This run uses the IHP SG13G2 PDK with a modified .lib file. The gates' delay, capacitance and power values were changed, so the results differ from those of the original IHP SG13G2. The other PDK files (.lef, .gds, wire RC) are unchanged.

## config.mk

```make
export PLATFORM = ihp-sg13g2
export DESIGN_NAME = axis_byte_packer
export DESIGN_NICKNAME = d
export VERILOG_FILES = /design/src/rtl/axis_byte_packer.sv
export SDC_FILE = /design/constraint.sdc
export NUM_CORES = 1
export LEC_CHECK = 0
export BUFFER_PORTS_ARGS = -buffer_cell sg13g2_buf_4
export CAP_MARGIN = 15
export CORE_MARGIN = 20
export CORE_UTILIZATION = 32
export DETAILED_ROUTE_END_ITERATION = 10
export GPL_ROUTABILITY_DRIVEN = 1
export LIB_FILES = /design/modified/sg13g2_stdcell_typ_1p20V_25C.lib
export PLACE_DENSITY_LB_ADDON = 0.15
export SLEW_MARGIN = 20
export SYNTH_ARGS = -nofsm -noshare
export SYNTH_HDL_FRONTEND = slang
export SYNTH_SLANG_ARGS = --single-unit
```

## constraint.sdc

```tcl
create_clock -name aclk -period 2.5 [get_ports aclk]
set_input_delay 0.625 -clock aclk [delete_from_list [all_inputs] [get_ports aclk]]
set_output_delay 0.625 -clock aclk [all_outputs]
set_load 0.1 [all_outputs]
```

## src/rtl/axis_byte_packer.sv

```systemverilog
// Packs an 8-bit AXI-Stream into OUT_BYTES-wide little-endian words. A word is emitted
// when it is full or when tlast arrives. Completed packets are counted for status.
module axis_byte_packer #(
   parameter int OUT_BYTES = 4,
   parameter int CNT_W     = 16
) (
   input  logic                   aclk,
   input  logic                   aresetn,
   input  logic [7:0]             s_axis_tdata,
   input  logic                   s_axis_tvalid,
   input  logic                   s_axis_tlast,
   output logic                   s_axis_tready,
   output logic [8*OUT_BYTES-1:0] m_axis_tdata,
   output logic [OUT_BYTES-1:0]   m_axis_tkeep,
   output logic                   m_axis_tvalid,
   output logic                   m_axis_tlast,
   input  logic                   m_axis_tready,
   output logic [CNT_W-1:0]       pkt_count
);
   localparam int               IDX_W    = $clog2(OUT_BYTES);
   localparam logic [IDX_W-1:0] LAST_IDX = IDX_W'(OUT_BYTES - 1);

   logic [IDX_W-1:0]       idx;
   logic [8*OUT_BYTES-1:0] acc;
   logic [OUT_BYTES-1:0]   acc_keep;
   logic [8*OUT_BYTES-1:0] new_word;
   logic [OUT_BYTES-1:0]   new_keep;
   logic                   accept;
   logic                   completing;
   logic                   out_hs;

   // Conservative: any byte stalls while the output word is blocked.
   assign s_axis_tready = !m_axis_tvalid || m_axis_tready;
   assign accept        = s_axis_tvalid && s_axis_tready;
   assign completing    = (idx == LAST_IDX) || s_axis_tlast;
   assign out_hs        = m_axis_tvalid && m_axis_tready;

   // Lanes above idx in acc are always zero, so only lane idx needs replacing.
   always_comb begin
      new_word = acc;
      new_keep = acc_keep;
      for (int i = 0; i < OUT_BYTES; i++) begin
         if (IDX_W'(i) == idx) begin
            new_word[8*i +: 8] = s_axis_tdata;
            new_keep[i]        = 1'b1;
         end
      end
   end

   always_ff @(posedge aclk or negedge aresetn) begin
      if (!aresetn) begin
         idx      <= '0;
         acc      <= '0;
         acc_keep <= '0;
      end else if (accept) begin
         if (completing) begin
            idx      <= '0;
            acc      <= '0;
            acc_keep <= '0;
         end else begin
            idx                <= idx + 1'b1;
            acc[idx*8 +: 8]    <= s_axis_tdata;
            acc_keep[idx]      <= 1'b1;
         end
      end
   end

   // A completing accept reloads the output even during a handshake: no bubble.
   always_ff @(posedge aclk or negedge aresetn) begin
      if (!aresetn) begin
         m_axis_tdata  <= '0;
         m_axis_tkeep  <= '0;
         m_axis_tvalid <= 1'b0;
         m_axis_tlast  <= 1'b0;
      end else if (accept && completing) begin
         m_axis_tdata  <= new_word;
         m_axis_tkeep  <= new_keep;
         m_axis_tvalid <= 1'b1;
         m_axis_tlast  <= s_axis_tlast;
      end else if (out_hs) begin
         m_axis_tvalid <= 1'b0;
         m_axis_tlast  <= 1'b0;
      end
   end

   always_ff @(posedge aclk or negedge aresetn) begin
      if (!aresetn) begin
         pkt_count <= '0;
      end else if (out_hs && m_axis_tlast) begin
         pkt_count <= pkt_count + 1'b1;
      end
   end
endmodule

```

## ihp-sg13g2_excerpts/config.mk

```make
# From ihp-sg13g2/config.mk (excerpt)
# The design's config.mk overrides what is set with ?=.
export DONT_USE_CELLS += \
sg13g2_lgcp_1 \
sg13g2_sighold \
sg13g2_slgcp_1 \
sg13g2_dfrbp_2
export IO_PLACER_V ?= Metal2
export IO_PLACER_H ?= Metal3
export MIN_ROUTING_LAYER    ?= Metal2
export MAX_ROUTING_LAYER    ?= Metal5
```

## ihp-sg13g2_excerpts/tech.lef

```lef
# From ihp-sg13g2/lef/sg13g2_tech.lef (excerpt)
LAYER Metal2
  TYPE ROUTING ;
  DIRECTION VERTICAL ;
  PITCH 0.48 ;
  WIDTH 0.20 ;
END Metal2
LAYER Metal3
  TYPE ROUTING ;
  DIRECTION HORIZONTAL ;
  PITCH 0.42 ;
  WIDTH 0.20 ;
END Metal3
LAYER Metal4
  TYPE ROUTING ;
  DIRECTION VERTICAL ;
  PITCH 0.48 ;
  WIDTH 0.20 ;
END Metal4
LAYER Metal5
  TYPE ROUTING ;
  DIRECTION HORIZONTAL ;
  PITCH 0.42 ;
  WIDTH 0.20 ;
END Metal5
# From ihp-sg13g2/lef/sg13g2_stdcell.lef (excerpt)
SITE CoreSite
  CLASS CORE ;
  SIZE 0.48 BY 3.78 ;
END CoreSite
```

## ihp-sg13g2_excerpts/setRC.tcl

```tcl
# From ihp-sg13g2/setRC.tcl (excerpt)
# kohm/um and pF/um, for estimates until the routed wires are extracted.
set_layer_rc -layer Metal2 -resistance 2.53519E-03 -capacitance 1.69121E-04
set_layer_rc -layer Metal3 -resistance 1.54329E-03 -capacitance 1.82832E-04
set_layer_rc -layer Metal4 -resistance 6.31424E-04 -capacitance 1.66454E-04
set_layer_rc -layer Metal5 -resistance 6.84051E-04 -capacitance 8.57431E-05
set_wire_rc -signal -resistance 2.07259E-03 -capacitance 1.73072E-04
set_wire_rc -clock -resistance 2.48603E-03 -capacitance 1.44812E-04
```

## ihp-sg13g2_excerpts/modified/cells.lib

```liberty
/* modified .lib: these are not the original PDK's values */
/* An excerpt, not the whole library; the values are the modified ones that the flow read. Cells:
   for some kinds of gate, the type with the most instances after synthesis of the first run. Some
   cells of the worst setup path after layout of the first run are included. Delay tables are given
   for some arcs of that path, cut to the rows and columns near its slews and loads. Further tables
   are examples, with their first few index points only. Everything else is left out. */
/* /design/modified/sg13g2_stdcell_typ_1p20V_25C.lib (modified) */
library (sg13g2_stdcell_typ_1p20V_25C) {
  delay_model : table_lookup;
  capacitive_load_unit (1,pf);
  leakage_power_unit : "1pW";
  time_unit : "1ns";
  voltage_unit : "1V";
  nom_voltage : 1.2;
  power_lut_template (POWER_7x7ds1) {
    variable_1 : input_transition_time;
    variable_2 : total_output_net_capacitance;
  }
  lu_table_template (TIMING_DELAY_7x7ds1) {
    variable_1 : input_net_transition;
    variable_2 : total_output_net_capacitance;
  }
  power_lut_template (passive_POWER_7x1ds1) {
    variable_1 : input_transition_time;
  }
  cell (sg13g2_a21oi_1) {
    area : 9.072;
    cell_leakage_power : 78.9891;
    pin (Y) {
      direction : "output";
      function : "!((A1*A2)+B1)";
      timing () {
        related_pin : "A1";
        timing_sense : negative_unate;
        timing_type : combinational;
        cell_rise (TIMING_DELAY_7x7ds1) {
          index_1 ("0.0186, 0.0966, 0.174");
          index_2 ("0.001, 0.0234, 0.039");
          values ( \
            "0.0351826, 0.134027, 0.201552", \
            "0.0544859, 0.158371, 0.226214", \
            "0.0650524, 0.178839, 0.247545" \
          );
        }
      }
    }
    pin (A1) {
      direction : "input";
      capacitance : 0.00316462;
      rise_capacitance : 0.00313522;
      fall_capacitance : 0.00319402;
    }
    pin (A2) {
      direction : "input";
      capacitance : 0.00320196;
      rise_capacitance : 0.00325061;
      fall_capacitance : 0.00315332;
    }
    pin (B1) {
      direction : "input";
      capacitance : 0.0030222;
      rise_capacitance : 0.00309624;
      fall_capacitance : 0.00294818;
    }
  }
  cell (sg13g2_and2_1) {
    area : 9.072;
    cell_leakage_power : 71.5572;
    pin (X) {
      direction : "output";
      function : "(A*B)";
      timing () {
        related_pin : "A";
        timing_sense : positive_unate;
        timing_type : combinational;
        cell_rise (TIMING_DELAY_7x7ds1) {
          index_1 ("0.0186, 0.0966");
          index_2 ("0.001, 0.0234");
          values ( \
            "0.0570158, 0.116171", \
            "0.084699, 0.144691" \
          );
        }
      }
    }
    pin (A) {
      direction : "input";
      capacitance : 0.0029748;
      rise_capacitance : 0.00297691;
      fall_capacitance : 0.00297267;
    }
    pin (B) {
      direction : "input";
      capacitance : 0.00296726;
      rise_capacitance : 0.00302971;
      fall_capacitance : 0.00290481;
    }
  }
  cell (sg13g2_buf_1) {
    area : 7.2576;
    cell_leakage_power : 50.7458;
    pin (X) {
      direction : "output";
      function : "A";
    }
    pin (A) {
      direction : "input";
      capacitance : 0.00296504;
      rise_capacitance : 0.00300348;
      fall_capacitance : 0.00292661;
    }
  }
  cell (sg13g2_buf_4) {
    area : 14.5152;
    pin (X) {
      direction : "output";
      function : "A";
      timing () {
        related_pin : "A";
        timing_sense : positive_unate;
        timing_type : combinational;
        cell_fall (TIMING_DELAY_7x7ds1) {
          index_1 ("0.0966, 0.174");
          index_2 ("0.0936, 0.156");
          values ( \
            "0.186512, 0.226706", \
            "0.216758, 0.256916" \
          );
        }
      }
    }
    pin (A) {
      direction : "input";
      capacitance : 0.00484982;
      rise_capacitance : 0.00505555;
      fall_capacitance : 0.00464409;
    }
  }
  cell (sg13g2_dfrbpq_1) {
    area : 48.9888;
    cell_leakage_power : 459.464;
    pin (Q) {
      direction : "output";
      function : "IQ";
      timing () {
        related_pin : "CLK";
        timing_sense : non_unate;
        timing_type : rising_edge;
        cell_rise (TIMING_DELAY_7x7ds1) {
          index_1 ("0.0186, 0.0966, 0.174");
          index_2 ("0.001, 0.0234, 0.039");
          values ( \
            "0.146933, 0.208263, 0.24898", \
            "0.18225, 0.24412, 0.284946", \
            "0.206379, 0.268135, 0.308951" \
          );
        }
      }
    }
    pin (CLK) {
      direction : "input";
      capacitance : 0.00351749;
      rise_capacitance : 0.00377107;
      fall_capacitance : 0.00322165;
      internal_power () {
        rise_power (passive_POWER_7x1ds1) {
          index_1 ("0.0186, 0.0966");
          values ( \
            "0.0124829, 0.0120464" \
          );
        }
      }
    }
    pin (D) {
      direction : "input";
      capacitance : 0.00180292;
      rise_capacitance : 0.0017901;
      fall_capacitance : 0.00181574;
    }
    pin (RESET_B) {
      direction : "input";
      capacitance : 0.00646006;
      rise_capacitance : 0.00647267;
      fall_capacitance : 0.00644954;
    }
    ff (IQ,IQN) {
      clear : "RESET_B'";
      clocked_on : "CLK";
      next_state : "D";
    }
  }
  cell (sg13g2_inv_1) {
    area : 5.4432;
    cell_leakage_power : 42.8422;
    pin (Y) {
      direction : "output";
      function : "!(A)";
    }
    pin (A) {
      direction : "input";
      capacitance : 0.0030395;
      rise_capacitance : 0.00309435;
      fall_capacitance : 0.00298465;
    }
  }
  cell (sg13g2_inv_2) {
    area : 7.2576;
    pin (Y) {
      direction : "output";
      function : "!(A)";
      timing () {
        related_pin : "A";
        timing_sense : negative_unate;
        timing_type : combinational;
        cell_fall (TIMING_DELAY_7x7ds1) {
          index_1 ("0.0966, 0.174, 0.3294");
          index_2 ("0.001, 0.0468");
          values ( \
            "0.0420883, 0.144216", \
            "0.0528435, 0.185964", \
            "0.0663373, 0.248307" \
          );
        }
      }
    }
    pin (A) {
      direction : "input";
      capacitance : 0.00601537;
      rise_capacitance : 0.00612298;
      fall_capacitance : 0.00590775;
    }
  }
  cell (sg13g2_mux2_1) {
    area : 18.144;
    cell_leakage_power : 128.096;
    pin (X) {
      direction : "output";
      function : "(!S*A0)+(S*A1)";
      timing () {
        related_pin : "A0";
        timing_sense : positive_unate;
        timing_type : combinational;
        cell_rise (TIMING_DELAY_7x7ds1) {
          index_1 ("0.0186, 0.0966, 0.174");
          index_2 ("0.001, 0.0234");
          values ( \
            "0.06221, 0.117818", \
            "0.0901744, 0.146045", \
            "0.109204, 0.165778" \
          );
        }
      }
      internal_power () {
        related_pin : "S";
        rise_power (POWER_7x7ds1) {
          index_1 ("0.0186, 0.0966, 0.174");
          index_2 ("0.001, 0.0234, 0.039");
          values ( \
            "0.00889523, 0.00926822, 0.00929517", \
            "0.00880572, 0.0091598, 0.00921703", \
            "0.00877515, 0.00905984, 0.0091202" \
          );
        }
      }
    }
    pin (A0) {
      direction : "input";
      capacitance : 0.00430985;
      rise_capacitance : 0.00437567;
      fall_capacitance : 0.00424402;
    }
    pin (A1) {
      direction : "input";
      capacitance : 0.00447115;
      rise_capacitance : 0.0045367;
      fall_capacitance : 0.0044056;
    }
    pin (S) {
      direction : "input";
      capacitance : 0.00782798;
      rise_capacitance : 0.00789971;
      fall_capacitance : 0.00775625;
    }
  }
  cell (sg13g2_nand2_1) {
    area : 7.2576;
    cell_leakage_power : 64.9965;
    pin (Y) {
      direction : "output";
      function : "!(A*B)";
      timing () {
        related_pin : "A";
        timing_sense : negative_unate;
        timing_type : combinational;
        cell_rise (TIMING_DELAY_7x7ds1) {
          index_1 ("0.0186, 0.0966, 0.174");
          index_2 ("0.001, 0.0234");
          values ( \
            "0.0247626, 0.0946777", \
            "0.0476391, 0.141169", \
            "0.0590554, 0.178006" \
          );
        }
      }
      internal_power () {
        related_pin : "B";
        rise_power (POWER_7x7ds1) {
          index_1 ("0.0186, 0.0966, 0.174");
          index_2 ("0.001, 0.0234");
          values ( \
            "0.0020716, 0.00222829", \
            "0.00190959, 0.00208372", \
            "0.00203314, 0.00201823" \
          );
        }
      }
    }
    pin (A) {
      direction : "input";
      capacitance : 0.00369399;
      rise_capacitance : 0.00374738;
      fall_capacitance : 0.0036406;
    }
    pin (B) {
      direction : "input";
      capacitance : 0.00381199;
      rise_capacitance : 0.00396292;
      fall_capacitance : 0.00366106;
    }
  }
  cell (sg13g2_nor2_1) {
    area : 7.2576;
    cell_leakage_power : 48.9249;
    pin (Y) {
      direction : "output";
      function : "!(A+B)";
    }
    pin (A) {
      direction : "input";
      capacitance : 0.00425695;
      rise_capacitance : 0.00421705;
      fall_capacitance : 0.00429685;
    }
    pin (B) {
      direction : "input";
      capacitance : 0.00408668;
      rise_capacitance : 0.00418988;
      fall_capacitance : 0.00398348;
    }
  }
  cell (sg13g2_nor2b_2) {
    area : 12.7008;
    pin (Y) {
      direction : "output";
      function : "!(A+!B_N)";
      timing () {
        related_pin : "B_N";
        timing_sense : positive_unate;
        timing_type : combinational;
        cell_rise (TIMING_DELAY_7x7ds1) {
          index_1 ("0.0186, 0.0966, 0.174, 0.3294");
          index_2 ("0.001, 0.0468");
          values ( \
            "0.0934832, 0.254639", \
            "0.138735, 0.300031", \
            "0.168778, 0.331018", \
            "0.212886, 0.377029" \
          );
        }
      }
    }
    pin (A) {
      direction : "input";
      capacitance : 0.00794031;
      rise_capacitance : 0.00815917;
      fall_capacitance : 0.00772146;
    }
    pin (B_N) {
      direction : "input";
      capacitance : 0.00375266;
      rise_capacitance : 0.00381503;
      fall_capacitance : 0.00369029;
    }
  }
  cell (sg13g2_o21ai_1) {
    area : 9.072;
    cell_leakage_power : 120.308;
    pin (Y) {
      direction : "output";
      function : "!((A1+A2)*B1)";
      timing () {
        related_pin : "A1";
        timing_sense : negative_unate;
        timing_type : combinational;
        cell_rise (TIMING_DELAY_7x7ds1) {
          index_1 ("0.0186, 0.0966");
          index_2 ("0.001, 0.0234, 0.039");
          values ( \
            "0.0481259, 0.161011, 0.238308", \
            "0.0686508, 0.184343, 0.261844" \
          );
        }
      }
    }
    pin (A1) {
      direction : "input";
      capacitance : 0.00360756;
      rise_capacitance : 0.00370667;
      fall_capacitance : 0.00350844;
    }
    pin (A2) {
      direction : "input";
      capacitance : 0.00357444;
      rise_capacitance : 0.00377447;
      fall_capacitance : 0.00337442;
    }
    pin (B1) {
      direction : "input";
      capacitance : 0.0034343;
      rise_capacitance : 0.00353059;
      fall_capacitance : 0.00333801;
    }
  }
  cell (sg13g2_or2_1) {
    area : 9.072;
    cell_leakage_power : 73.5328;
    pin (X) {
      direction : "output";
      function : "(A+B)";
      timing () {
        related_pin : "A";
        timing_sense : positive_unate;
        timing_type : combinational;
        cell_rise (TIMING_DELAY_7x7ds1) {
          index_1 ("0.0186, 0.0966");
          index_2 ("0.001, 0.0234, 0.039");
          values ( \
            "0.06764, 0.146809, 0.198929", \
            "0.112236, 0.192034, 0.244217" \
          );
        }
      }
    }
    pin (A) {
      direction : "input";
      capacitance : 0.00298719;
      rise_capacitance : 0.00297575;
      fall_capacitance : 0.00299861;
    }
    pin (B) {
      direction : "input";
      capacitance : 0.00277952;
      rise_capacitance : 0.00284224;
      fall_capacitance : 0.00271678;
    }
  }
  cell (sg13g2_xnor2_1) {
    area : 14.5152;
    cell_leakage_power : 111.017;
    pin (Y) {
      direction : "output";
      function : "!(A^B)";
      timing () {
        related_pin : "A";
        timing_sense : non_unate;
        timing_type : combinational;
        cell_rise (TIMING_DELAY_7x7ds1) {
          index_1 ("0.0186, 0.0966");
          index_2 ("0.001, 0.0234, 0.039");
          values ( \
            "0.0489565, 0.167773, 0.248712", \
            "0.073744, 0.196725, 0.277991" \
          );
        }
      }
    }
    pin (A) {
      direction : "input";
      capacitance : 0.00826403;
      rise_capacitance : 0.00831282;
      fall_capacitance : 0.00821524;
    }
    pin (B) {
      direction : "input";
      capacitance : 0.00747982;
      rise_capacitance : 0.00751113;
      fall_capacitance : 0.0074485;
    }
  }
}
```

# results with the modified .lib
== Use of the excerpt's cells after synthesis of the first run ==
{| class="wikitable"
|+ Cells by type
! cell !! count !! area of all instances (µm²)
|-
| dfrbpq_1 || 84 || 4115.1
|-
| nand2_1 || 56 || 406.4
|-
| o21ai_1 || 35 || 317.5
|-
| mux2_1 || 32 || 580.6
|-
| inv_1 || 25 || 136.1
|-
| a21oi_1 || 15 || 136.1
|-
| nor2_1 || 14 || 101.6
|-
| xnor2_1 || 11 || 159.7
|-
| buf_1 || 9 || 65.3
|-
| and2_1 || 5 || 45.4
|-
| or2_1 || 3 || 27.2
|-
| buf_4 || 1 || 14.5
|-
| nor2b_2 || 1 || 12.7
|-
| inv_2 || 1 || 7.3
|-
| types not in the excerpt (14) || 49 || 589.3
|-
| all cells || 341 || 6714.8
|}

== Cell delays on the worst setup path of the routed design of the first run ==
Loads are pin plus wire capacitance. Wire resistance can move a delay away from a plain table lookup.

* Path type: reg2out
* Clock arrival at the launching flip-flop: 0.3824 ns

{| class="wikitable"
|+ Arc by arc
! cell !! pins !! edges !! input wire delay (ns) !! input transition (ns) !! fanout !! load (pF) !! cell delay (ns)
|-
| dfrbpq_1 || CLK to Q || rise to rise || 0.0000 || 0.0368 || 6 || 0.0323 || 0.2396
|-
| nor2b_2 || B_N to Y || rise to rise || 0.0002 || 0.1283 || 3 || 0.0258 || 0.2383
|-
| inv_2 || A to Y || rise to fall || 0.0002 || 0.1453 || 7 || 0.0316 || 0.1300
|-
| buf_4 || A to X || fall to fall || 0.0000 || 0.1014 || 1 || 0.1077 || 0.1957
|}

* Arrival: 1.1892 ns
* Data required time: 1.8750 ns
* Path slack: 0.6858 ns

# results with the modified .lib
==> metrics.log, run 1 <==
[metrics] Slew @ Worst Pin: 0.6367 ns
[metrics] fraction of power spent switching nets: 30.32%
[metrics] combined global-route utilization of all metal layers: 5.262%
[metrics] Max-slew headroom: 74.61%
[metrics] kind of start point of the critical path: flop
[metrics] Comb power frac: 25.6%
[metrics] internal power contribution: 4.026 mW
[metrics] highest fanout seen on the critical path: 7
[metrics] largest net degree at the start of global routing: 17
[metrics] Metal4 wire len: between 30 and 40 um
[metrics] run status: finished with violations
[metrics] per-instance average area after synthesis: 19.69 um2
[metrics] Metal3 wirelength from detailed routing: 6272 um
[metrics] final core area utilization: a little over two fifths
[metrics] antenna diode count: 0
[metrics] source of the critical timing path: m_axis_tvalid
[metrics] Synth area leader: sg13g2_dfrbpq_1
[metrics] vias in the first global route: approximately 2.9k
[metrics] H-Tree Depth: 4
[metrics] endpoints failing setup: 0
[metrics] Max Transition Viols Final: 0
[metrics] core area: a little over 20000 um2
[metrics] max-fanout violation count: 1
[metrics] CP required: 1.88 ns
[metrics] Mapped Area: around 6700 um2
[metrics] synth unique cells: 28
[metrics] Gates resized, CTS repair: 0
[metrics] antenna violations before repair: 0
[metrics] failing checks: max-fanout violations
[metrics] sequential element share of the synthesized area: 61.28%
[metrics] Cells after Synth: 341
[metrics] drt total wl: ~13000 um
[metrics] buffer depth of the longest clock path: 2
[metrics] worst setup slack before clock tree synthesis: 0.5431 ns
[metrics] Skew-Pair Late Insertion Delay: 0.38 ns
[metrics] upper clock frequency limit: around 0.55 GHz
[metrics] CTS tree: built
[metrics] mean number of vias per cell: 5.886
[metrics] count of hold-fix buffers inserted at cts: 0
[metrics] total iterations of the first detailed-routing run: 4
[metrics] clock sink count: 84
[metrics] max-cap violation count: 0
[metrics] initial core utilization: 33.23%
[metrics] main area contributors after synthesis: sg13g2_dfrbpq_1, sg13g2_mux2_1, sg13g2_nand2_1, sg13g2_o21ai_1, sg13g2_xnor2_1
[metrics] Routed wire per std cell: 28.42 um
[metrics] overall via count from detail_route: roughly 2.7k
[metrics] critical path type: flop to output port
[metrics] proportion of power drawn by the clock network: 28.3%
[metrics] most common cell after layout, fill and taps aside: sg13g2_dfrbpq_1
[metrics] full die area: 34170 um2
[metrics] setup repair bufs after CTS: 0
[metrics] Period minus WS final: 1.814 ns
[metrics] # IOs: 68
[metrics] area fraction of the dominant cell type after synthesis: 61.28%
[metrics] synthesis-to-finish area growth: 29.21%
[metrics] startpoint of the lowest-slack register-to-register path: m_axis_tvalid
[metrics] sort of element at the end of the critical path: output port
[metrics] maximum resistive drop on vdd: about 14 mV
[metrics] net switching power figure: 1.752 mW
[metrics] cell chosen for the clock root: sg13g2_buf_8
[metrics] sequential share of power: 46.1%
[metrics] Leak: approximately 700 nW
[metrics] overall die width: 184.9 um
[metrics] Detail Placement HPWL: roughly 9800 um
[metrics] crit share post-route: 72.57%
[metrics] setup repair after global routing missed its margin: no
[metrics] final weighted congestion of routability-driven global placement: 0.4835
[metrics] Yosys warning total: 1
[metrics] fraction of layout cells with a size suffix above 1: 23.19%
[metrics] worst min-delay path class: flop to flop
[metrics] hold path startpoint: acc_keep[3]
[metrics] residual overflow from global routing: 0
[metrics] number of nets in the layout: 460
[metrics] buffers added on ports: 67
[metrics] Fill cells: 1206
[metrics] clock input transition at the sequential cells of the worst setup and hold paths: around 0.04 ns
[metrics] number of clock buffers inserted by TritonCTS: 17
[metrics] worst clock skew: between 0.002 and 0.003 ns
[metrics] Seq cells post-synth: 84
[metrics] count of unresolved DRC violations after routing: 0
[metrics] Final Hold Viols: 0
[metrics] most frequent cells in the layout: sg13g2_dfrbpq_1, sg13g2_buf_4, sg13g2_nand2_1
[metrics] die span in y: 184.9 um
[metrics] wire length on Metal2: 6683 um
[metrics] setup ws final: 0.6858 ns
[metrics] pwr dens: 666.1 nW/um2
[metrics] syn nets: approximately 350
[metrics] number of well taps: 0
[metrics] global-route wire length before repair: 19760 um
[metrics] setup TNS: 0 ns
[metrics] Std-Cell Rows: 37
[metrics] Antenna Nets Post-Route: 0
[metrics] number of design-rule violations left by the first detailed-router iteration: 63
[metrics] Arr. time, crit path: between 1 and 1.5 ns
power groups by stage:
stage / combinational (mW) / sequential, mW / clock, mW
3_3_place_gp: 1.50 / 2.69 / 0
2_1_floorplan: 0.336 / 3.39 / 0
4_1_cts: 1.50 / 2.67 / 1.66
3_5_place_dp: 1.51 / 2.69 / 0
6_report: 1.48 / 2.66 / 1.63
5_1_grt: 1.56 / 2.69 / 1.71
final cells by class:
| class | count | area, um2 | share of cell area (%) |
|---|---|---|---|
| flip-flops and latches | 84 | 4115 | 47.43 |
| multi-input cells | 216 | 2332 | 26.87 |
| repair buffers | 102 | 1228 | 14.16 |
| clock buffers | 29 | 858.2 | 9.891 |
| inverters | 26 | 143.3 | 1.652 |
through the flow:
stage | instance area (um2) | cells | power, mW | hold slack, ns
after CTS | 8676 | 457 | 5.833 | 0.2602
after detailed placement | 7818 | 428 | 4.196 | 0.2492
after global placement | 7818 | 428 | 4.191 | 0.2479
final | 8676 | 457 | 5.779 | 0.2566
after global routing | 8676 | 457 | 5.959 | 0.2737
after floorplan | 6715 | 341 | 3.729 | 0.2404
sequential cells by signal (all words and copies together) (netlist names):
name and flops:
idx 2, m_axis_tdata 32, m_axis_tlast 1, acc_keep 4, acc 24, m_axis_tkeep 4, pkt_count 16, m_axis_tvalid 1
worst paths after layout:
path / end / slack, ns / cells after the start
worst max-delay path: s_axis_tready / 0.69 / 3
worst min-delay path: acc_keep[3] / 0.26 / 1
worst max register to register: m_axis_tdata[2] / 0.95 / 8
worst min register to register: acc_keep[3] / 0.26 / 1
max in group asynchronous: m_axis_tdata[24] / 1.38 / 3
min in group asynchronous: m_axis_tdata[4] / 0.47 / 1
worst max-delay path: stages (launching register included):
cell and delay (ns):
sg13g2_dfrbpq_1 0.24, sg13g2_nor2b_2 0.24, sg13g2_inv_2 0.13, sg13g2_buf_4 0.20
Yosys cell counts:
master / instances
sg13g2_inv_1: 25
sg13g2_mux2_1: 32
sg13g2_xnor2_1: 11
sg13g2_a21o_1: 3
sg13g2_nand2_2: 1
sg13g2_a22oi_1: 9
sg13g2_nand2_1: 56
sg13g2_dfrbpq_1: 84
sg13g2_buf_1: 9
sg13g2_nor2_1: 14
sg13g2_o21ai_1: 35
sg13g2_buf_2: 5
sg13g2_or3_1: 1
sg13g2_and3_1: 1
sg13g2_nor2b_2: 1
sg13g2_or2_1: 3
sg13g2_nand4_1: 6
sg13g2_nor3_1: 5
sg13g2_and4_1: 1
sg13g2_xor2_1: 5
sg13g2_nand2b_1: 2
sg13g2_and2_1: 5
sg13g2_nor3_2: 2
sg13g2_nand3_1: 4
sg13g2_buf_4: 1
sg13g2_inv_2: 1
sg13g2_nor4_2: 4
sg13g2_a21oi_1: 15
metal layers:
metal   GRT usage, %  share of wire, %
Metal2         11.85                51
Metal5             0                 0
Metal4             0              0.25
Metal3         9.432                48
cells by family (layout without fill, tap and decap cells):
group                  count (synthesis)  after routing  synth area share, %
flip-flops                            84             84                61.28
AND/OR/NAND/NOR                      106            106                13.83
XOR/XNOR                              16             16                3.459
AO/OA/AOI/OAI                         62             62                8.777
buffers and inverters                 41            157                3.999
multiplexers                          32             32                8.647
Power figures use the tool's default switching activity.
==> inputs of run 2 (changes only) <==
--- a/config.mk
+++ b/config.mk
@@ -5,6 +5,7 @@
 export SDC_FILE = /design/constraint.sdc
 export NUM_CORES = 1
 export LEC_CHECK = 0
+export ABC_AREA = 1
 export BUFFER_PORTS_ARGS = -buffer_cell sg13g2_buf_4
 export CAP_MARGIN = 15
 export CORE_MARGIN = 20
==> constraint.sdc (replaced) <==
create_clock -name aclk -period 1.9 [get_ports aclk]
set_input_delay 0.475 -clock aclk [delete_from_list [all_inputs] [get_ports aclk]]
set_output_delay 0.475 -clock aclk [all_outputs]
set_load 0.1 [all_outputs]
# results with the modified .lib
==> metrics.log, run 2 <==
[metrics] ranking of synthesized cells by instance count: sg13g2_dfrbpq_1, sg13g2_a21oi_1, sg13g2_nor2_1
[metrics] most common cell after layout, fill and taps aside: sg13g2_dfrbpq_1
[metrics] Metal2 GRT Util: roughly 13%
[metrics] most frequent cells in the layout: sg13g2_dfrbpq_1, sg13g2_buf_4, sg13g2_a21oi_1
[metrics] Leak: 675.5 nW
[metrics] Final Hold Viols: 0
[metrics] Skew-Pair Late Insertion Delay: 0.38 ns
[metrics] cell chosen for the clock root: sg13g2_buf_8
[metrics] full die area: 33670 um2
[metrics] Gates resized, CTS repair: 0
[metrics] Yosys warning total: 1
[metrics] sequential element share of the synthesized area: a little over three fifths
[metrics] residual overflow from global routing: 0
[metrics] core area: 20010 um2
[metrics] global-route wire length before repair: ~20000 um
[metrics] Synth area leader: sg13g2_dfrbpq_1
[metrics] Top FF cell, synth: sg13g2_dfrbpq_1
[metrics] GR Metal4 Demand/Resource: 0%
[metrics] CTS tree: built
[metrics] Std-Cell Rows: 37
[metrics] failing checks: max-fanout violations
[metrics] initial core utilization: 32.93%
[metrics] mean number of vias per cell: 5.687
[metrics] total iterations of the first detailed-routing run: 4
[metrics] overall die width: 183.5 um
[metrics] vias in the first global route: around 3.1k
[metrics] Mapped Area: 6588 um2
[metrics] synth unique cells: 18
[metrics] number of clock buffers inserted by TritonCTS: 17
[metrics] Metal3 Resource Use GR: 9.214%
[metrics] Max-slew headroom: 87.70%
[metrics] fin area: 8713 um2
[metrics] fraction of layout cells with a size suffix above 1: between 20% and 30%
[metrics] count of hold-fix buffers inserted at cts: 0
[metrics] main area contributors after synthesis: sg13g2_dfrbpq_1, sg13g2_a21oi_1, sg13g2_nor2_1, sg13g2_o21ai_1, sg13g2_nand3_1
[metrics] Routed wire per std cell: 25.03 um
[metrics] highest fanout seen on the critical path: 5
[metrics] buffer depth of the longest clock path: 2
[metrics] setup repair after global routing missed its margin: no
[metrics] largest net degree at the start of global routing: 17
[metrics] critical path type: flop to flop
[metrics] Arr. time, crit path: 1.89 ns
[metrics] antenna violations before repair: 0
[metrics] overall via count from detail_route: 2929
[metrics] setup TNS: 0 ns
[metrics] drt total wl: between 10000 and 15000 um
[metrics] Period minus WS final: 1.608 ns
[metrics] number of design-rule violations left by the first detailed-router iteration: 90
[metrics] most instantiated library cell after synthesis: sg13g2_dfrbpq_1
[metrics] Antenna Nets Post-Route: 0
[metrics] area of combinational cells with multiple inputs: between 2000 and 2500 um2
[metrics] max-fanout violation count: 1
[metrics] setup repair bufs after CTS: 0
[metrics] final weighted congestion of routability-driven global placement: 0.4991
[metrics] max-cap violation count: 0
[metrics] # IOs: 68
[metrics] buffers added on ports: 67
[metrics] Critical Path Slowest Stage Cell: sg13g2_nand4_1
[metrics] stage delay of the slowest cell on the critical path: 0.25 ns
[metrics] CP required: 2.18 ns
[metrics] maximum resistive drop on vdd: 9.605 mV
[metrics] kind of start point of the critical path: flop
[metrics] H-Tree Depth: 4
[metrics] flip-flop count of the largest register after layout: 32
[metrics] flip-flop and latch area: about 4100 um2
[metrics] per-instance average area after synthesis: around 17 um2
[metrics] Regs by FF count: m_axis_tdata x32, acc x24, pkt_count x16
[metrics] count of unresolved DRC violations after routing: 0
[metrics] Seq cells post-synth: 84
[metrics] Slew @ Worst Pin: 0.3084 ns
[metrics] clock input transition at the sequential cells of the worst setup and hold paths: 0.04 ns
[metrics] upper clock frequency limit: around 0.62 GHz
[metrics] Max Transition Viols Final: 0
[metrics] number of nets in the layout: 515
[metrics] crit share post-route: 84.64%
[metrics] syn nets: just under 400
[metrics] area fraction of the dominant cell type after synthesis: a little over three fifths
[metrics] synthesis-to-finish area growth: 32.25%
[metrics] sort of element at the end of the critical path: flop
[metrics] die span in y: 183.5 um
[metrics] Cells after Synth: 384
[metrics] run status: finished with violations
[metrics] Top reg by flops: m_axis_tdata
[metrics] pwr dens: 842.9 nW/um2
[metrics] critical path cell sequence: and2_1 -> and3_1 -> nand4_1 -> buf_2 -> nor2b_2 -> nand4_1 -> nor2b_2 -> nand3_1 -> xnor2_1
[metrics] worst min-delay path class: primary input to flop
[metrics] combined global-route utilization of all metal layers: ~5.4%
[metrics] busiest metal layer after global routing: Metal2
[metrics] total cell area at the placement stage: slightly below 8000 um2
[metrics] worst clock skew: approximately 0.0079 ns
[metrics] clock sink count: 84
[metrics] endpoints failing setup: 0
[metrics] antenna diode count: 0
[metrics] Detail Placement HPWL: 9994 um
[metrics] Fill cells: between 1k and 1.5k
[metrics] number of well taps: 0
-- run 2: cell count changes after synthesis, moves of 5 or more --
cell,change
sg13g2_nor3_1,-5
sg13g2_buf_2,-5
sg13g2_inv_1,+22
sg13g2_o21ai_1,+7
sg13g2_nand2_1,-36
sg13g2_a21oi_1,+44
sg13g2_nor2_1,+42
sg13g2_mux2_1,-32
sg13g2_nand3_1,+26
sg13g2_a22oi_1,-9
sg13g2_buf_1,+8
-- run 2: final cells by class --
type                            instances  share of cell area (%)
Timing Repair Buffer                  116                   15.47
Clock buffer                           32                   10.10
Multi-Input combinational cell        236                   24.12
Sequential cell                        84                   47.36
Inverter                               47                   2.957
-- run 2: cell families after synthesis --
family / synth area share (%)
buffers and inverters: 5.756
AO/OA/AOI/OAI: 13.91
XOR/XNOR: 2.644
flip-flops: 62.46
AND/OR/NAND/NOR: 15.23
-- run 2: layer usage --
layer | routed length (um) | part of all wire, %
Metal2 | 6650 | 52
Metal3 | 6044 | 47
Metal4 | 162 | 1.3
Metal5 | 31 | 0.24
-- run 2: final timing paths --
check / slack [ns] / start / depth (start not counted) / endpoint
max: 0.29 / pkt_count[1] / 9 / pkt_count[15]
min: 0.27 / s_axis_tdata[3] / 3 / m_axis_tdata[27]
max reg2reg: 0.29 / pkt_count[1] / 9 / pkt_count[15]
min reg2reg: 0.27 / pkt_count[3] / 1 / pkt_count[3]
max in group asynchronous: 1.00 / aresetn / 3 / acc[8]
min in group asynchronous: 0.32 / aresetn / 1 / m_axis_tdata[5]
-- run 2: metrics by stage --
step / util (%) / cells / hold WS [ns] / worst slack, ns / power (mW)
after detailed placement: 39.15 / 483 / 0.2643 / -0.01041 / 5.240
after CTS: 43.55 / 515 / 0.2445 / 0.2767 / 7.421
after global routing: 43.55 / 515 / 0.2484 / 0.1013 / 7.595
after global placement: 39.15 / 483 / 0.2604 / 0.02548 / 5.232
final: 43.55 / 515 / 0.2672 / 0.2918 / 7.344
after floorplan: - / 384 / 0.2523 / -0.01572 / 4.665
-- run 2: critical path, delay by kind of cell, from the launching register on --
| kind | cells | cell delay, ns |
|---|---|---|
| buffers and inverters | 1 | 0.14 |
| AND/OR/NAND/NOR | 7 | 1.04 |
| XOR/XNOR | 1 | 0.11 |
| flip-flops | 1 | 0.21 |
-- run 2: power by group --
part / internal [mW] / total, mW / switching [mW]
Clock: 1.46 / 2.16 / 0.702
Sequential: 3.23 / 3.39 / 0.162
Combinational: 0.451 / 1.79 / 1.34
Total: 5.14 / 7.34 / 2.20
==> inputs of run 3 (changes only) <==
==> constraint.sdc (replaced) <==
create_clock -name aclk -period 1.52 [get_ports aclk]
set_input_delay 0.38 -clock aclk [delete_from_list [all_inputs] [get_ports aclk]]
set_output_delay 0.38 -clock aclk [all_outputs]
set_load 0.1 [all_outputs]
# results with the modified .lib
==> metrics.log, run 3 (synthesis results as in run 2) <==
[metrics] run status: finished with violations
[metrics] failing checks: max-fanout violations
[metrics] maximum resistive drop on vdd: 11.21 mV
[metrics] Period minus WS final: 1.430 ns
[metrics] non-filler cells in the finished layout: 527
[metrics] Regs by FF count: m_axis_tdata x32, acc x24, pkt_count x16
[metrics] sequential share of power: 45.5%
[metrics] Routed wire per std cell: approximately 25 um
[metrics] drt total wl: 12940 um
[metrics] total iterations of the first detailed-routing run: 4
[metrics] max-cap violation count: 0
[metrics] count of hold-fix buffers inserted at cts: 0
[metrics] setup TNS: 0 ns
[metrics] overall die width: between 150 and 200 um
[metrics] worst hold margin: 0.1701 ns
[metrics] fin area: about 9100 um2
[metrics] count of unresolved DRC violations after routing: 0
[metrics] # IOs: 68
[metrics] flip-flop count of the largest register after layout: 32
[metrics] worst clock skew: around 0.0038 ns
[metrics] clock sink count: 84
[metrics] number of clock buffers inserted by TritonCTS: 17
[metrics] synthesis-to-finish area growth: 37.76%
[metrics] die span in y: between 150 and 200 um
[metrics] number of well taps: 0
[metrics] full die area: 33670 um2
[metrics] largest net degree at the start of global routing: 17
[metrics] number of cells after detailed placement: 493
[metrics] net switching power figure: 2.805 mW
[metrics] number of nets in the layout: 530
[metrics] vias in the first global route: 3120
[metrics] Skew-Pair Late Insertion Delay: 0.38 ns
[metrics] combined global-route utilization of all metal layers: 5.305%
[metrics] most frequent cells in the layout: sg13g2_dfrbpq_1, sg13g2_buf_4, sg13g2_nor2_1
[metrics] number of design-rule violations left by the first detailed-router iteration: 85
[metrics] Critical Path Slowest Stage Cell: sg13g2_dfrbpq_2
[metrics] Slew @ Worst Pin: 0.3009 ns
[metrics] stage delay of the slowest cell on the critical path: about 0.19 ns
[metrics] final weighted congestion of routability-driven global placement: 0.5241
[metrics] buffer depth of the longest clock path: 2
[metrics] most common cell after layout, fill and taps aside: sg13g2_dfrbpq_1
[metrics] Gates resized, CTS repair: 0
[metrics] core area: 20010 um2
[metrics] Top reg by flops: m_axis_tdata
[metrics] kind of start point of the critical path: flop
[metrics] Antenna Nets Post-Route: 0
[metrics] CP required: 1.79 ns
[metrics] antenna violations before repair: 0
[metrics] fraction of layout cells with a size suffix above 1: 31.31%
[metrics] Detail Placement HPWL: 10000 um
[metrics] Max-slew headroom: 88.00%
[metrics] H-Tree Depth: 4
[metrics] Max Transition Viols Final: 0
[metrics] proportion of power drawn by the clock network: 28.7%
[metrics] Arr. time, crit path: 1.70 ns
[metrics] Leak: ~660 nW
[metrics] worst min-delay path class: primary input to flop
[metrics] internal power contribution: 6.488 mW
[metrics] Std-Cell Rows: 37
[metrics] crit share post-route: ~94%
[metrics] buffers added on ports: 67
[metrics] setup repair after global routing missed its margin: yes
[metrics] residual overflow from global routing: 0
[metrics] mean number of vias per cell: 5.579
[metrics] critical path type: flop to flop
[metrics] sort of element at the end of the critical path: flop
[metrics] fraction of power spent switching nets: 30.18%
[metrics] initial core utilization: 32.93%
[metrics] max-fanout violation count: 1
[metrics] Fill cells: 1205
[metrics] flip-flop and latch area: 4128 um2
[metrics] critical path cell sequence: and2_1 -> and3_1 -> nand4_1 -> nor2b_2 -> nand4_1 -> nor2b_2 -> nand3_1 -> xnor2_1
[metrics] highest fanout seen on the critical path: 4
[metrics] CTS tree: built
[metrics] antenna diode count: 0
[metrics] overall via count from detail_route: 2940
[metrics] area of combinational cells with multiple inputs: 2239 um2
[metrics] Comb power frac: 25.8%
[metrics] total cell area at the placement stage: 8181 um2
[metrics] endpoints failing setup: 0
[metrics] Final Hold Viols: 0
[metrics] pwr dens: ~1000 nW/um2
[metrics] cell chosen for the clock root: sg13g2_buf_8
[metrics] upper clock frequency limit: 0.6991 GHz
[metrics] clock input transition at the sequential cells of the worst setup and hold paths: 0.04 ns
[metrics] global-route wire length before repair: 19970 um
## run 3: cell types whose count changed in the layout (fill, tap and decap cells not counted), sizes merged
cell	delta
buf	+12
## run 3: power groups by stage
| stage | Combinational (mW) | Clock, mW | Sequential [mW] |
|---|---|---|---|
| floorplan | 0.570 | 0 | 5.39 |
| global placement | 2.39 | 0 | 4.27 |
| detailed placement | 2.39 | 0 | 4.28 |
| CTS | 2.40 | 2.72 | 4.24 |
| global route | 2.53 | 2.80 | 4.27 |
| finish | 2.39 | 2.67 | 4.23 |
## run 3: layout make-up
type | instances | share of cell area (%)
inverters | 47 | 2.899
clock buffers | 29 | 9.456
repair buffers | 131 | 17.49
flip-flops and latches | 84 | 45.48
multi-input cells | 236 | 24.67
## run 3: stage by stage
stage | setup WS [ns] | power [mW] | util, %
after floorplan | -0.3007 | 5.959 | -
after global placement | -0.1161 | 6.662 | 40.89
after detailed placement | -0.1341 | 6.672 | 40.89
after CTS | 0.01666 | 9.366 | 45.18
after global routing | -0.06768 | 9.600 | 45.37
final | 0.08964 | 9.294 | 45.37
## run 3: timing repair
action	in CTS	in global routing
endpoints found under the hold margin	0	0
endpoints found under the setup margin	0	4
setup buffers	0	5
## run 3: final timing paths
path | startpoint | to | slack, ns | cells after the start
min in group asynchronous | aresetn | acc[6] | 0.25 | 1
worst min-delay path | s_axis_tdata[7] | m_axis_tdata[31] | 0.17 | 3
worst max register to register | pkt_count[0] | pkt_count[15] | 0.09 | 8
max in group asynchronous | aresetn | m_axis_tdata[27] | 0.82 | 3
worst min register to register | pkt_count[4] | pkt_count[4] | 0.27 | 1
worst max-delay path | pkt_count[0] | pkt_count[15] | 0.09 | 8
## run 3: critical path, delay by kind of cell (launching register included)
family        cells  cell delay (ns)
simple gates      7             1.01
xor+xnor          1             0.11
flops             1             0.19
## run 3: routing by layer
| metal | global-route usage [%] | wire length [um] | vias to the layer above |
|---|---|---|---|
| Metal1 | - | - | 1598 |
| Metal3 | 9.976 | 6704 | 24 |
| Metal5 | 0 | 0 | - |
| Metal2 | 11.34 | 6102 | 1318 |
| Metal4 | 0 | 131 | 0 |
